## config.mk

```make
export PLATFORM = asap7
export DESIGN_NAME = tt_um_seven_segment_multidigit_ksandov4
export DESIGN_NICKNAME = d
export VERILOG_FILES = /design/src/rtl/seg7_pkg.sv /design/src/rtl/seg7_decoder.sv /design/src/rtl/tt_um_seven_segment_multidigit_ksandov4.sv
export SDC_FILE = /design/constraint.sdc
export NUM_CORES = 1
export LEC_CHECK = 0
export BUFFER_PORTS_ARGS = -buffer_cell BUFx2_ASAP7_75t_R
export CAP_MARGIN = 10
export CELL_PAD_IN_SITES_DETAIL_PLACEMENT = 1
export CELL_PAD_IN_SITES_GLOBAL_PLACEMENT = 2
export CORE_ASPECT_RATIO = 0.75
export CORE_MARGIN = 1.5
export CORE_UTILIZATION = 38
export CORNER = BC
export DETAILED_ROUTE_END_ITERATION = 8
export HOLD_SLACK_MARGIN = 2.0
export PLACE_DENSITY_LB_ADDON = 0.12
export SYNTH_ARGS = -nofsm -noshare
export SYNTH_HDL_FRONTEND = slang
export SYNTH_SLANG_ARGS = --single-unit
```

## constraint.sdc

```tcl
# times in ps, capacitances in fF
create_clock -name clk -period 264 [get_ports clk]
set_input_delay 13.2 -clock clk [delete_from_list [all_inputs] [get_ports clk]]
set_output_delay 13.2 -clock clk [all_outputs]
set_load 2 [all_outputs]
```

## src/rtl/seg7_pkg.sv

```systemverilog
// Shared types and constants for the multi-digit seven-segment counter.
// Holds the segment encoding table and the tile input bit positions.
package seg7_pkg;

  typedef logic [3:0] digit_t;

  localparam logic [6:0] SEG_BLANK = 7'h00;

  // Segment patterns for nibble values 0..F, bit0 = segment a
  localparam logic [6:0] SEG_CODES [16] = '{
    7'h3F, 7'h06, 7'h5B, 7'h4F,
    7'h66, 7'h6D, 7'h7D, 7'h07,
    7'h7F, 7'h6F, 7'h77, 7'h7C,
    7'h39, 7'h5E, 7'h79, 7'h71
  };

  localparam int UI_RUN   = 0;
  localparam int UI_DOWN  = 1;
  localparam int UI_CLEAR = 2;
  localparam int UI_HEX   = 3;
  localparam int UI_LOAD  = 4;
  localparam int UI_BLANK = 5;

  localparam int UIO_PRESET_LSB = 4;
  localparam int UIO_PRESET_MSB = 7;

endpackage

```

## src/rtl/seg7_decoder.sv

```systemverilog
// Nibble to seven-segment pattern, forced dark when blank is set.
// Purely combinational; no handshake.
module seg7_decoder
  import seg7_pkg::*;
(
  input  digit_t     nib,
  input  logic       blank,
  output logic [6:0] seg
);

  always_comb begin
    seg = SEG_CODES[nib];
    if (blank) begin
      seg = SEG_BLANK;
    end
  end

endmodule

```

## src/rtl/tt_um_seven_segment_multidigit_ksandov4.sv

```systemverilog
// Up/down BCD/hex counter with prescaled tick, scanned onto a shared segment bus.
// Outputs registered (1-cycle latency); ena=0 freezes every register.
module tt_um_seven_segment_multidigit_ksandov4
  import seg7_pkg::*;
#(
  parameter int TICK_DIV       = 10_000_000,
  parameter int SCAN_DIV       = 1024,
  parameter int NUM_DIGITS     = 4,
  parameter int SEG_ACTIVE_LOW = 0
) (
  input  logic [7:0] ui_in,
  output logic [7:0] uo_out,
  input  logic [7:0] uio_in,
  output logic [7:0] uio_out,
  output logic [7:0] uio_oe,
  input  logic       ena,
  input  logic       clk,
  input  logic       rst_n
);

  localparam int PW = (TICK_DIV > 1) ? $clog2(TICK_DIV) : 1;
  localparam int SW = (SCAN_DIV > 1) ? $clog2(SCAN_DIV) : 1;

  localparam logic [PW-1:0] PRESC_LAST = PW'(TICK_DIV - 1);
  localparam logic [SW-1:0] SCAN_LAST  = SW'(SCAN_DIV - 1);
  localparam logic [1:0]    IDX_LAST   = 2'(NUM_DIGITS - 1);

  localparam logic [6:0] SEG_INV = (SEG_ACTIVE_LOW != 0) ? 7'h7F : 7'h00;
  localparam logic [3:0] SEL_INV = (SEG_ACTIVE_LOW != 0) ? 4'hF : 4'h0;

  logic run;
  logic down;
  logic clear;
  logic hex;
  logic load;
  logic blank_en;
  digit_t preset;

  assign run      = ui_in[UI_RUN];
  assign down     = ui_in[UI_DOWN];
  assign clear    = ui_in[UI_CLEAR];
  assign hex      = ui_in[UI_HEX];
  assign load     = ui_in[UI_LOAD];
  assign blank_en = ui_in[UI_BLANK];
  assign preset   = uio_in[UIO_PRESET_MSB:UIO_PRESET_LSB];

  logic unused_inputs;
  assign unused_inputs = &{1'b0, ui_in[7:6], uio_in[3:0]};

  digit_t [3:0]  count;
  digit_t [3:0]  next_count;
  digit_t [3:0]  load_count;
  logic [PW-1:0] presc;
  logic          tick_tgl;
  logic [SW-1:0] scan_cnt;
  logic [1:0]    scan_idx;
  logic [7:0]    uo_q;
  logic [3:0]    sel_q;

  digit_t dmax;
  digit_t load_val;
  logic   carry;

  assign dmax     = hex ? 4'hF : 4'h9;
  assign load_val = (!hex && (preset > 4'd9)) ? 4'd9 : preset;

  // A stale hex digit in BCD mode counts as 9 going up and snaps to 9 going down
  always_comb begin
    next_count = count;
    load_count = '0;
    carry      = 1'b1;
    for (int i = 0; i < 4; i++) begin
      if (i < NUM_DIGITS) begin
        load_count[i] = load_val;
        if (carry) begin
          if (!down) begin
            if (count[i] >= dmax) begin
              next_count[i] = '0;
            end else begin
              next_count[i] = count[i] + 4'd1;
              carry         = 1'b0;
            end
          end else begin
            if (count[i] == '0) begin
              next_count[i] = dmax;
            end else if (count[i] > dmax) begin
              next_count[i] = dmax;
              carry         = 1'b0;
            end else begin
              next_count[i] = count[i] - 4'd1;
              carry         = 1'b0;
            end
          end
        end
      end
    end
  end

  always_ff @(posedge clk or negedge rst_n) begin
    if (!rst_n) begin
      count    <= '0;
      presc    <= '0;
      tick_tgl <= 1'b0;
    end else if (ena) begin
      if (clear) begin
        count <= '0;
        presc <= '0;
      end else if (load) begin
        count <= load_count;
        presc <= '0;
      end else if (run) begin
        if (presc == PRESC_LAST) begin
          presc    <= '0;
          count    <= next_count;
          tick_tgl <= ~tick_tgl;
        end else begin
          presc <= presc + PW'(1);
        end
      end
    end
  end

  always_ff @(posedge clk or negedge rst_n) begin
    if (!rst_n) begin
      scan_cnt <= '0;
      scan_idx <= '0;
    end else if (ena) begin
      if (scan_cnt == SCAN_LAST) begin
        scan_cnt <= '0;
        scan_idx <= (scan_idx == IDX_LAST) ? 2'd0 : scan_idx + 2'd1;
      end else begin
        scan_cnt <= scan_cnt + SW'(1);
      end
    end
  end

  // Blank a non-zero position when it and everything above it reads zero
  logic higher_nz;
  logic blank;

  always_comb begin
    higher_nz = 1'b0;
    for (int j = 0; j < 4; j++) begin
      if ((j < NUM_DIGITS) && (2'(j) >= scan_idx) && (count[j] != '0)) begin
        higher_nz = 1'b1;
      end
    end
    blank = blank_en && (scan_idx != 2'd0) && !higher_nz;
  end

  logic [6:0] seg;

  seg7_decoder u_decoder (
    .nib   (count[scan_idx]),
    .blank (blank),
    .seg   (seg)
  );

  always_ff @(posedge clk or negedge rst_n) begin
    if (!rst_n) begin
      uo_q  <= {1'b0, SEG_INV};
      sel_q <= SEL_INV;
    end else if (ena) begin
      uo_q  <= {tick_tgl, seg ^ SEG_INV};
      sel_q <= (4'b0001 << scan_idx) ^ SEL_INV;
    end
  end

  assign uo_out  = uo_q;
  assign uio_out = {4'h0, sel_q};
  assign uio_oe  = 8'h0F;

endmodule

```

-- Yosys cells after proc, flatten, opt, wreduce, memory -nomap -nowiden
Memories as Yosys holds them, arrays and structs flattened.
Index checks and enable logic that the tools add are counted.
- bits in registers: 65
- memory bits (read-only): 112
- input bits: 19
- output and inout bits: 24
- memories kept: 1
- add/sub/neg operators: 11
- magnitude comparators: 14
- equal/unequal tests: 3
- shift-type cells: 1
- muxes and demuxes: 51
- bitwise operators: 4
- reduce and logical (&&, ||, !) cells: 29
- memories (memory ; words ; bits a word ; rd ports ; clocked after memory_dff ; wr ports ; line ; RTL):
    (name not given) ; 16 ; 7 ; 1 ; 0 ; 0 ; seg7_decoder.sv:12 ; seg = SEG_CODES[nib];
- operator list (cell ; count):
    24-bit two-way mux ; 4
    4-bit two-way mux ; 21
    16-bit two-way mux ; 4
    24-bit by 1-bit adder with 24-bit output, second input constant ; 1
    24-bit equality test, second input constant ; 1
    7-bit two-way mux ; 3
    4-bit by 1-bit adder with 4-bit output, second input constant ; 4
    4-bit greater-or-equal comparator ; 4
    4-bit greater-than comparator ; 4
    4-bit logical NOT ; 4
    4-bit nonzero test ; 4
    4-bit by 1-bit subtractor with 4-bit output, second input constant ; 4
    1-bit two-way mux ; 15
    3-bit nonzero test ; 5
    4-bit AND reduction ; 3
    10-bit by 1-bit adder with 10-bit output, second input constant ; 1
    10-bit equality test, second input constant ; 1
    10-bit two-way mux ; 1
    4-bit binary-select mux with 2-bit select ; 1
    1-bit logical AND ; 6
    5-bit greater-or-equal comparator, second input constant ; 1
    4-bit inverter with 5-bit output ; 1
    5-bit AND reduction ; 1
    1-bit by 2-bit greater-or-equal comparator with 1-bit output, first input constant ; 2
    other kinds (13) ; 17

-- Logic depth before layout (Yosys ltp)
Gate-level depths: netlist of run 1.
- word-level depth: 11
- mapped depth: 9
- gate-level depth less buffers: 6

-- By module
Synthesis of run 1 repeated with hierarchy kept, for this count alone.
- cell total of the unflattened synthesis: 537
- area total of the unflattened synthesis: 69.809 um^2
- by module, submodules not included (module ; times used ; cells each ; area an instance (um^2) ; sequential area each (um^2)):
    tt_um_seven_segment_multidigit_ksandov4 ; 1 ; 498 ; 65.931 ; 24.640
    seg7_decoder ; 1 ; 39 ; 3.878 ; 0.000

-- Worst setup path before layout of run 1
OpenSTA, ideal clock, no wires.
- path type: register to register
- start: register presc[0]
- end: register presc[20]
- setup time: 14.6 ps
- data arrival time: 229.1 ps
- setup slack: 20.4 ps
- stages on the path, launching flop included: 8
- path buffers: 1
- clock period less this slack: 243.6 ps
- cell sequence: DFFASRHQNx1 -> OR4x1 -> BUFx6f -> OR3x1 -> OR5x1 -> OR3x1 -> XOR2x2 -> AND2x4
- cells in the longest elaborated chain, start to end: 5
- ends and longest elaborated chain (item ; line ; RTL):
    start: declaration ; tt_um_seven_segment_multidigit_ksandov4.sv:53 ; logic [PW-1:0] presc;
    start signal: assignment ; tt_um_seven_segment_multidigit_ksandov4.sv:117 ; presc <= presc + PW'(1);
    24-bit by 1-bit adder with 24-bit output / 24-bit equality test (equally long branches) ; tt_um_seven_segment_multidigit_ksandov4.sv:117, tt_um_seven_segment_multidigit_ksandov4.sv:112 ;
    24-bit two-way mux * ; tt_um_seven_segment_multidigit_ksandov4.sv:112 ; if (presc == PRESC_LAST) begin
    24-bit two-way mux * ; tt_um_seven_segment_multidigit_ksandov4.sv:111 ; end else if (run) begin
    24-bit two-way mux * ; tt_um_seven_segment_multidigit_ksandov4.sv:108 ; end else if (load) begin
    24-bit two-way mux * ; tt_um_seven_segment_multidigit_ksandov4.sv:105 ; if (clear) begin
Every way passes the cells marked *; elsewhere a longest branch is shown, timed or not. The select of a mux whose other input is x is not followed.
A chain may end at the register's enable or synchronous reset.

-- Worst setup path after layout of run 1
- start: register presc[2]
- end: register presc[20]
Same word-level chain as after synthesis.

==> flow_metrics.py, run 1 <==
metrics = {
    "logic_synthesis": {
        "synthTopCellsByArea": "DFFASRHQNx1 35%, AO21x1 4.6%, BUFx2 4.4%",
        "synth-main-ff-cell": "DFFASRHQNx1",
        "netlist_instances": 533,
        "synth_cell_type_count": 40,
        "ys_warn_count": 1,
        "synthesis.area_um2": 71.09,
        "avgSynthCellArea_um2": 0.1334,
        "ys_seq_elements": 65,
        "synth.top_cell.area_share_pct": 34.66,
        "yosysSeqAreaShare_pct": 34.66,
        "async_flop_share_pct": 100.0,
        "synth_top_area_cell": "DFFASRHQNx1",
    },
    "floorplanning": {
        "dieArea_um2": 279.0,
        "start_util_pct": 38.83,
        "row_count": 43,
        "coreArea_um2": 183.1,
        "die_x_um": 18.79,
        "io_pins": 43,
        "die_h_um": 14.85,
    },
    "cts": {
        "cts.clk_slew.worst_paths_ps": 19,
        "root_buffer": "BUFx4",
        "clk_latency_ps": 48,
        "cts_sinks": 65,
        "cts_setup_buffers": 0,
        "cts.path.max_buffers": 2,
        "cts_tree": "done",
        "cts_inserted_buffers": 9,
        "htree_levels": 3,
    },
    "critical_path": {
        "slowest_delay_ps": 53,
        "arrival_ps": 281,
        "cpMostUsedCell": "OR3x1",
        "slowest_stage": "DFFASRHQNx1",
        "cp_top_family": "simple AND/OR/NAND/NOR gates",
        "crit_buf_inv": 0,
        "cp_cell_sequence": "OR4x1, OR3x1, OR5x1, OR3x1, XOR2x2, AND2x4",
        "startpoint_type": "register",
        "path_class": "register to register",
        "critPathRequiredTime_ps": 300,
        "setup.worst_path.end_class": "register",
        "path_max_fanout": 5,
    },
    "timing": {
        "fin_ws_ps": 18.10,
        "drv_slew": 0,
        "rsz0062_at_grt": "false",
        "relSlewSlack_pct": 64.45,
        "worst_pin_slew_ps": 113.8,
        "fmax_mhz": 4067,
        "clock-skew-final_ps": 3.235,
        "report.final.hold_viol_count": 0,
        "fin_setup_tns_ps": 0,
        "final.period_utilization_pct": 93.14,
        "fin_crit_ps": 245.9,
        "setup-violations-final": 0,
    },
    "power": {
        "internal-power_uw": 863.3,
        "swShare_pct": 40.40,
        "pwr-share-clk_pct": 18.4,
        "p_leak_uw": 0.04027,
        "vdd_drop_max_v": 0.007623,
        "power_switching_uw": 585.2,
        "p_per_area_nw_per_um2": 18300,
        "comb_power_share_pct": 46.4,
        "power_frac_seq_pct": 35.3,
        "total_power_uw": 1449,
    },
    "place": {
        "portBuffers": 24,
        "gp_congestion": 0.5359,
        "dp_cells": 689,
        "hpwl_mm": 1.204,
        "pre_cts_slack_ps": 23.36,
    },
    "global_routing": {
        "first_global_vias": 5051,
        "grt_max_degree": 32,
        "overflow": 0,
        "track_usage_pct": 7.222,
        "grt_pass1_wl_mm": 2.622,
    },
    "route": {
        "vias": 5277,
        "first_pass_iters": 3,
        "routed_wl_mm": 1.669,
        "ant_nets": 0,
        "drc": 0,
        "via_per_inst": 7.380,
        "initialDrtViolationCount": 132,
        "wl_per_cell_um": 2.334,
    },
    "hold_path": {
        "min_path_type": "input pin to register",
    },
    "finish": {
        "drive_gt1_share_pct": 33.39,
        "final_cell_mix": "69 x TIEHIx1, 65 x DFFASRHQNx1, 41 x INVx1",
        "area_delta_synth_final_pct": 11.34,
        "final_cell_count_no_fill": 715,
        "final_common_cell": "TIEHIx1",
        "num-nets-final": 643,
        "diodes": 0,
    },
    "flow_run": {
        "drv_cap": 0,
    },
    "run_status": {
        "status": "complete, no violations",
    },
}
per-layer routing:
layer  GRT usage (%)  vias up  share of wire (%)  wire length [um]
M2             18.59     3049                 45               752
M6                 0        0                  0                 0
M1                 -     1973                  -                 -
M5             1.405        0                1.4                23
M7                 0        -                  0                 0
M3             13.45      232                 46               765
M4             1.892       23                7.6               127
power groups by stage:
stage	registers (uW)	clock network, uW	logic (uW)
global placement	518	0	661
CTS	512	272	673
floorplan	483	0	607
finish	511	266	672
detailed placement	520	0	668
global route	519	282	703
cell type report:
cell class	instances	area, um2
clock buffer	9	0.9185
tie	77	3.368
fill	1184	103.9
tap	86	2.508
clock inverter	7	0.8456
timing repair buffer	55	4.374
multi-input combinational	374	40.65
sequential	65	24.64
inverter	42	1.852
metrics by stage:
stage | area [um2] | util [%] | hold slack, ps
2_1_floorplan | 74.37 | - | -3.704
3_3_place_gp | 76.66 | 41.88 | 38.29
3_5_place_dp | 76.66 | 41.88 | 39.03
4_1_cts | 79.15 | 43.24 | 2.365
5_1_grt | 79.15 | 43.24 | 2.948
6_report | 79.15 | 43.24 | 4.252
cells by family (layout without fill, tap and decap cells):
family,Yosys count,after routing,share of synthesized area (%)
xor gates and xnor gates,30,30,6.768
and+or+nand+nor,187,187,24.57
adders and majority gates,1,1,0.1846
DFF,65,65,34.66
AOI/OAI and AO/OA,156,156,25.66
buffers and inverters,92,113,8.039
other,2,77,0.1231
path summary, 6_finish.rpt:
path	startpoint	endpoint	slack, ps	cells past startpoint
min in group asynchronous	rst_n	sel_q[1]$_DFFE_PN0P_	6	3
max in group asynchronous	rst_n	presc[6]$_DFFE_PN0P_	190	4
setup reg to reg	presc[2]$_DFFE_PN0P_	presc[20]$_DFFE_PN0P_	18	6
hold / removal	uio_in[7]	count[11]$_DFFE_PN0P_	4	3
setup / recovery	presc[2]$_DFFE_PN0P_	presc[20]$_DFFE_PN0P_	18	6
hold reg to reg	sel_q[2]$_DFFE_PN0P_	sel_q[2]$_DFFE_PN0P_	48	2
cell usage after synthesis (2+ instances only):
master,n
OA21x2,29
INVx1,41
OR2x2,14
AND4x1,11
NOR2x1,19
BUFx3,4
OR4x1,15
OR5x1,4
AND2x4,3
NAND2x1,30
NOR3x1,4
NAND3x1,2
XOR2x2,18
AOI21x1,13
OAI22x1,2
OR3x1,34
AND2x2,27
AOI211x1,6
BUFx2,43
OA211x2,23
AND3x1,24
AO21x1,37
AO32x1,10
AO211x2,3
AO31x2,3
AO22x1,3
XNOR2x2,12
OA22x2,3
BUFx4f,2
AO221x1,4
OAI21x1,17
DFFASRHQNx1,65
timing repair:
item,4_1_cts,5_1_grt
gates resized for setup,0,0
hold buffers,10,0
endpoints found under the hold margin,48,0
registers in the layout, summed over array words and instances, names as in the netlist:
signal,flops
scan_idx,2
presc,24
sel_q,4
count,16
scan_cnt,10
uo_out,8
tick_tgl,1
worst min-delay path, delay by kind of cell:
| kind | cells | cell delay, ps |
|---|---|---|
| buf+inv | 1 | 18 |
| compound gates | 2 | 33 |
No activity file was read; power rests on OpenSTA's default activity.
==> inputs of run 2 (changes only) <==
--- a/config.mk
+++ b/config.mk
@@ -5,6 +5,7 @@
 export SDC_FILE = /design/constraint.sdc
 export NUM_CORES = 1
 export LEC_CHECK = 0
+export ABC_AREA = 1
 export BUFFER_PORTS_ARGS = -buffer_cell BUFx2_ASAP7_75t_R
 export CAP_MARGIN = 10
 export CELL_PAD_IN_SITES_DETAIL_PLACEMENT = 1
@@ -19,3 +20,4 @@
 export SYNTH_ARGS = -nofsm -noshare
 export SYNTH_HDL_FRONTEND = slang
 export SYNTH_SLANG_ARGS = --single-unit
+export TNS_END_PERCENT = 1
==> flow_metrics.py, run 2 <==
metrics = {
    "hold_path": {
        "min_path_type": "input pin to register",
        "whs_path_depth": 5,
        "hold_end": "count[1]$_DFFE_PN0P_",
        "hold_path_startpoint": "uio_in[7]",
    },
    "logic_synthesis": {
        "ys_warn_count": 1,
        "synth-main-ff-cell": "DFFASRHQNx1",
        "synth_top_area_cell": "DFFASRHQNx1",
        "netlist_instances": 609,
        "ys_seq_elements": 65,
        "async_flop_share_pct": 100.0,
        "synth_cell_type_count": 36,
        "synthesis.area_um2": 76.82,
        "synth_commonest_cells": "85 x INVx1, 76 x NOR2x1, 75 x NAND2x1",
        "synthTopCellsByArea": "DFFASRHQNx1 32%, NOR2x1 8.7%, NAND2x1 8.5%",
        "synth.top_cell.area_share_pct": 32.07,
        "yosysSeqAreaShare_pct": 32.07,
        "synth.most_common_cell": "INVx1",
        "avgSynthCellArea_um2": 0.1261,
    },
    "critical_path": {
        "path_max_fanout": 8,
        "cp_top_family": "simple AND/OR/NAND/NOR gates",
        "r2r-start": "presc[4]$_DFFE_PN0P_",
        "path_class": "register to register",
        "startpoint_type": "register",
        "slowest_delay_ps": 55,
        "critPathRequiredTime_ps": 300,
        "arrival_ps": 281,
        "rrSetupSlack_ps": 18,
        "reg2reg_depth": 9,
        "startpoint": "presc[4]$_DFFE_PN0P_",
        "cp.depth": 9,
        "crit_buf_inv": 3,
        "setup.worst_path.end_class": "register",
        "r2r_end": "count[3]$_DFFE_PN0P_",
        "cp_cell_sequence": "NOR2x1, INVx1, NOR2x2, NAND2x2, NOR3x1, OAI21x1, INVx3, OAI22x1, BUFx2",
        "slowest_stage": "DFFASRHQNx1",
    },
    "global_routing": {
        "first_global_vias": 5235,
        "grt_pass1_wl_mm": 2.736,
        "overflow": 0,
        "grt_max_degree": 29,
        "track_usage_pct": 7.193,
    },
    "place": {
        "hpwl_mm": 1.322,
        "gp_congestion": 0.5224,
        "portBuffers": 24,
        "pre_cts_slack_ps": 21.68,
        "dp_cells": 790,
    },
    "floorplanning": {
        "row_count": 45,
        "start_util_pct": 38.64,
        "io_pins": 43,
        "dieArea_um2": 297.4,
        "die_h_um": 15.31,
        "coreArea_um2": 198.8,
        "die_x_um": 19.42,
    },
    "timing": {
        "clock-skew-final_ps": 3.058,
        "fin_setup_tns_ps": 0,
        "rsz0062_at_grt": "false",
        "worst_pin_slew_ps": 113.7,
        "drv_slew": 0,
        "fin_crit_ps": 245.8,
        "fin_ws_ps": 18.22,
        "setup-violations-final": 0,
        "final.period_utilization_pct": 93.10,
        "relSlewSlack_pct": 64.48,
        "fmax_mhz": 4069,
        "report.final.hold_viol_count": 0,
    },
    "finish": {
        "diodes": 0,
        "num-nets-final": 747,
        "drive_gt1_share_pct": 23.06,
        "reg_top3": "presc x24, count x16, scan_cnt x10",
        "area_delta_synth_final_pct": 13.48,
        "fillCellCount": 1338,
        "final_cell_count_no_fill": 823,
        "largest_reg_flops": 24,
        "post-route-util_pct": 43.85,
        "top_register": "presc",
        "final_common_cell": "INVx1",
        "final_cell_mix": "85 x INVx1, 76 x NOR2x1, 75 x NAND2x1",
    },
    "flow_run": {
        "drv_cap": 0,
    },
    "route": {
        "ant_nets": 0,
        "initialDrtViolationCount": 59,
        "routed_wl_mm": 1.685,
        "first_pass_iters": 6,
        "wl_per_cell_um": 2.047,
        "vias": 5365,
        "via_per_inst": 6.519,
        "drc": 0,
    },
    "power": {
        "vdd_drop_max_v": 0.007382,
        "p_per_area_nw_per_um2": 14840,
        "p_leak_uw": 0.04462,
        "total_power_uw": 1294,
    },
    "cts": {
        "cts-resized-gates": 0,
        "root_buffer": "BUFx4",
        "htree_levels": 3,
        "cts_sinks": 65,
        "cts_tree": "done",
        "cts.clk_slew.worst_paths_ps": 19,
        "cts.path.max_buffers": 2,
        "cts_inserted_buffers": 9,
        "clk_latency_ps": 49,
    },
    "run_status": {
        "status": "complete, no violations",
    },
}
==> run 2: changes by cell type after synthesis, moves of 11 or more <==
cell	previous run	this run
NOR2x1	19	76
NAND3x1	2	15
BUFx2	43	22
OR3x1	34	2
OR2x2	14	3
NAND2x1	30	75
OR4x1	15	3
OAI21x1	17	49
INVx1	41	85
OA21x2	29	14
OA211x2	23	3
AOI21x1	13	32
==> run 2: how the worst max path moves through the flow <==
| stage | to | slack (ps) |
|---|---|---|
| finish | count[3]$_DFFE_PN0P_ | 18 |
| global route | count[8]$_DFFE_PN0P_ | 6 |
| CTS | presc[12]$_DFFE_PN0P_ | 19 |
| detailed placement | count[8]$_DFFE_PN0P_ | 22 |
| global placement | count[8]$_DFFE_PN0P_ | 26 |
| floorplan | presc[15]$_DFFE_PN0P_ | 49 |
==> run 2: per-layer routing <==
layer | track usage [%] | wire, um | up-vias
M7 | 0 | 0 | -
M6 | 0 | 0 | 0
M5 | 1.502 | 26 | 0
M4 | 1.775 | 96 | 30
M3 | 13.11 | 761 | 176
M2 | 18.61 | 801 | 3049
M1 | - | - | 2110
==> run 2: logic make-up (layout without fill, tap and decap cells) <==
logic type	after synthesis	after routing	synth area share, %
AOI/OAI and AO/OA	149	149	22.32
xor gates and xnor gates	27	27	5.637
buffers and inverters	121	170	8.427
DFF	65	65	32.07
other	2	77	0.1139
and+or+nand+nor	245	245	31.43
==> run 2: what timing repair did <==
item	4_1_cts	5_1_grt
hold buffers	17	0
endpoints found under the hold margin	43	0
setup endpoints to repair	0	0
setup buffers	0	0
==> run 2: cell type report <==
class,instances,area (um2),share of cell area (%)
Clock buffer,10,1.152,1.321
Sequential cell,65,24.64,28.27
Inverter,92,4.141,4.750
Timing Repair Buffer,62,4.826,5.536
Clock inverter,6,0.8019,0.9199
Tap cell,90,2.624,3.011
Multi-Input combinational cell,421,45.62,52.33
Tie cell,77,3.368,3.864
==> run 2: worst register-to-register path, stage delays in order (launching register included) <==
cell	delay [ps]
DFFASRHQNx1	55
NOR2x1	20
INVx1	20
NOR2x2	16
NAND2x2	13
NOR3x1	17
OAI21x1	34
INVx3	25
OAI22x1	18
BUFx2	16
==> run 2: report_power, final <==
part / leakage, uW / total [uW] / switching [uW] / internal, uW
clock: 0.00138 / 294 / 169 / 125
sequential: 0.00712 / 416 / 57.7 / 358
combinational: 0.0361 / 585 / 337 / 248
==> run 2: per-stage QoR <==
stage	instance area [um2]	hold WS (ps)
3_3_place_gp	83.98	31.74
6_report	87.17	4.831
4_1_cts	87.17	2.850
5_1_grt	87.17	4.300
3_5_place_dp	83.98	31.60
2_1_floorplan	80.10	-3.704
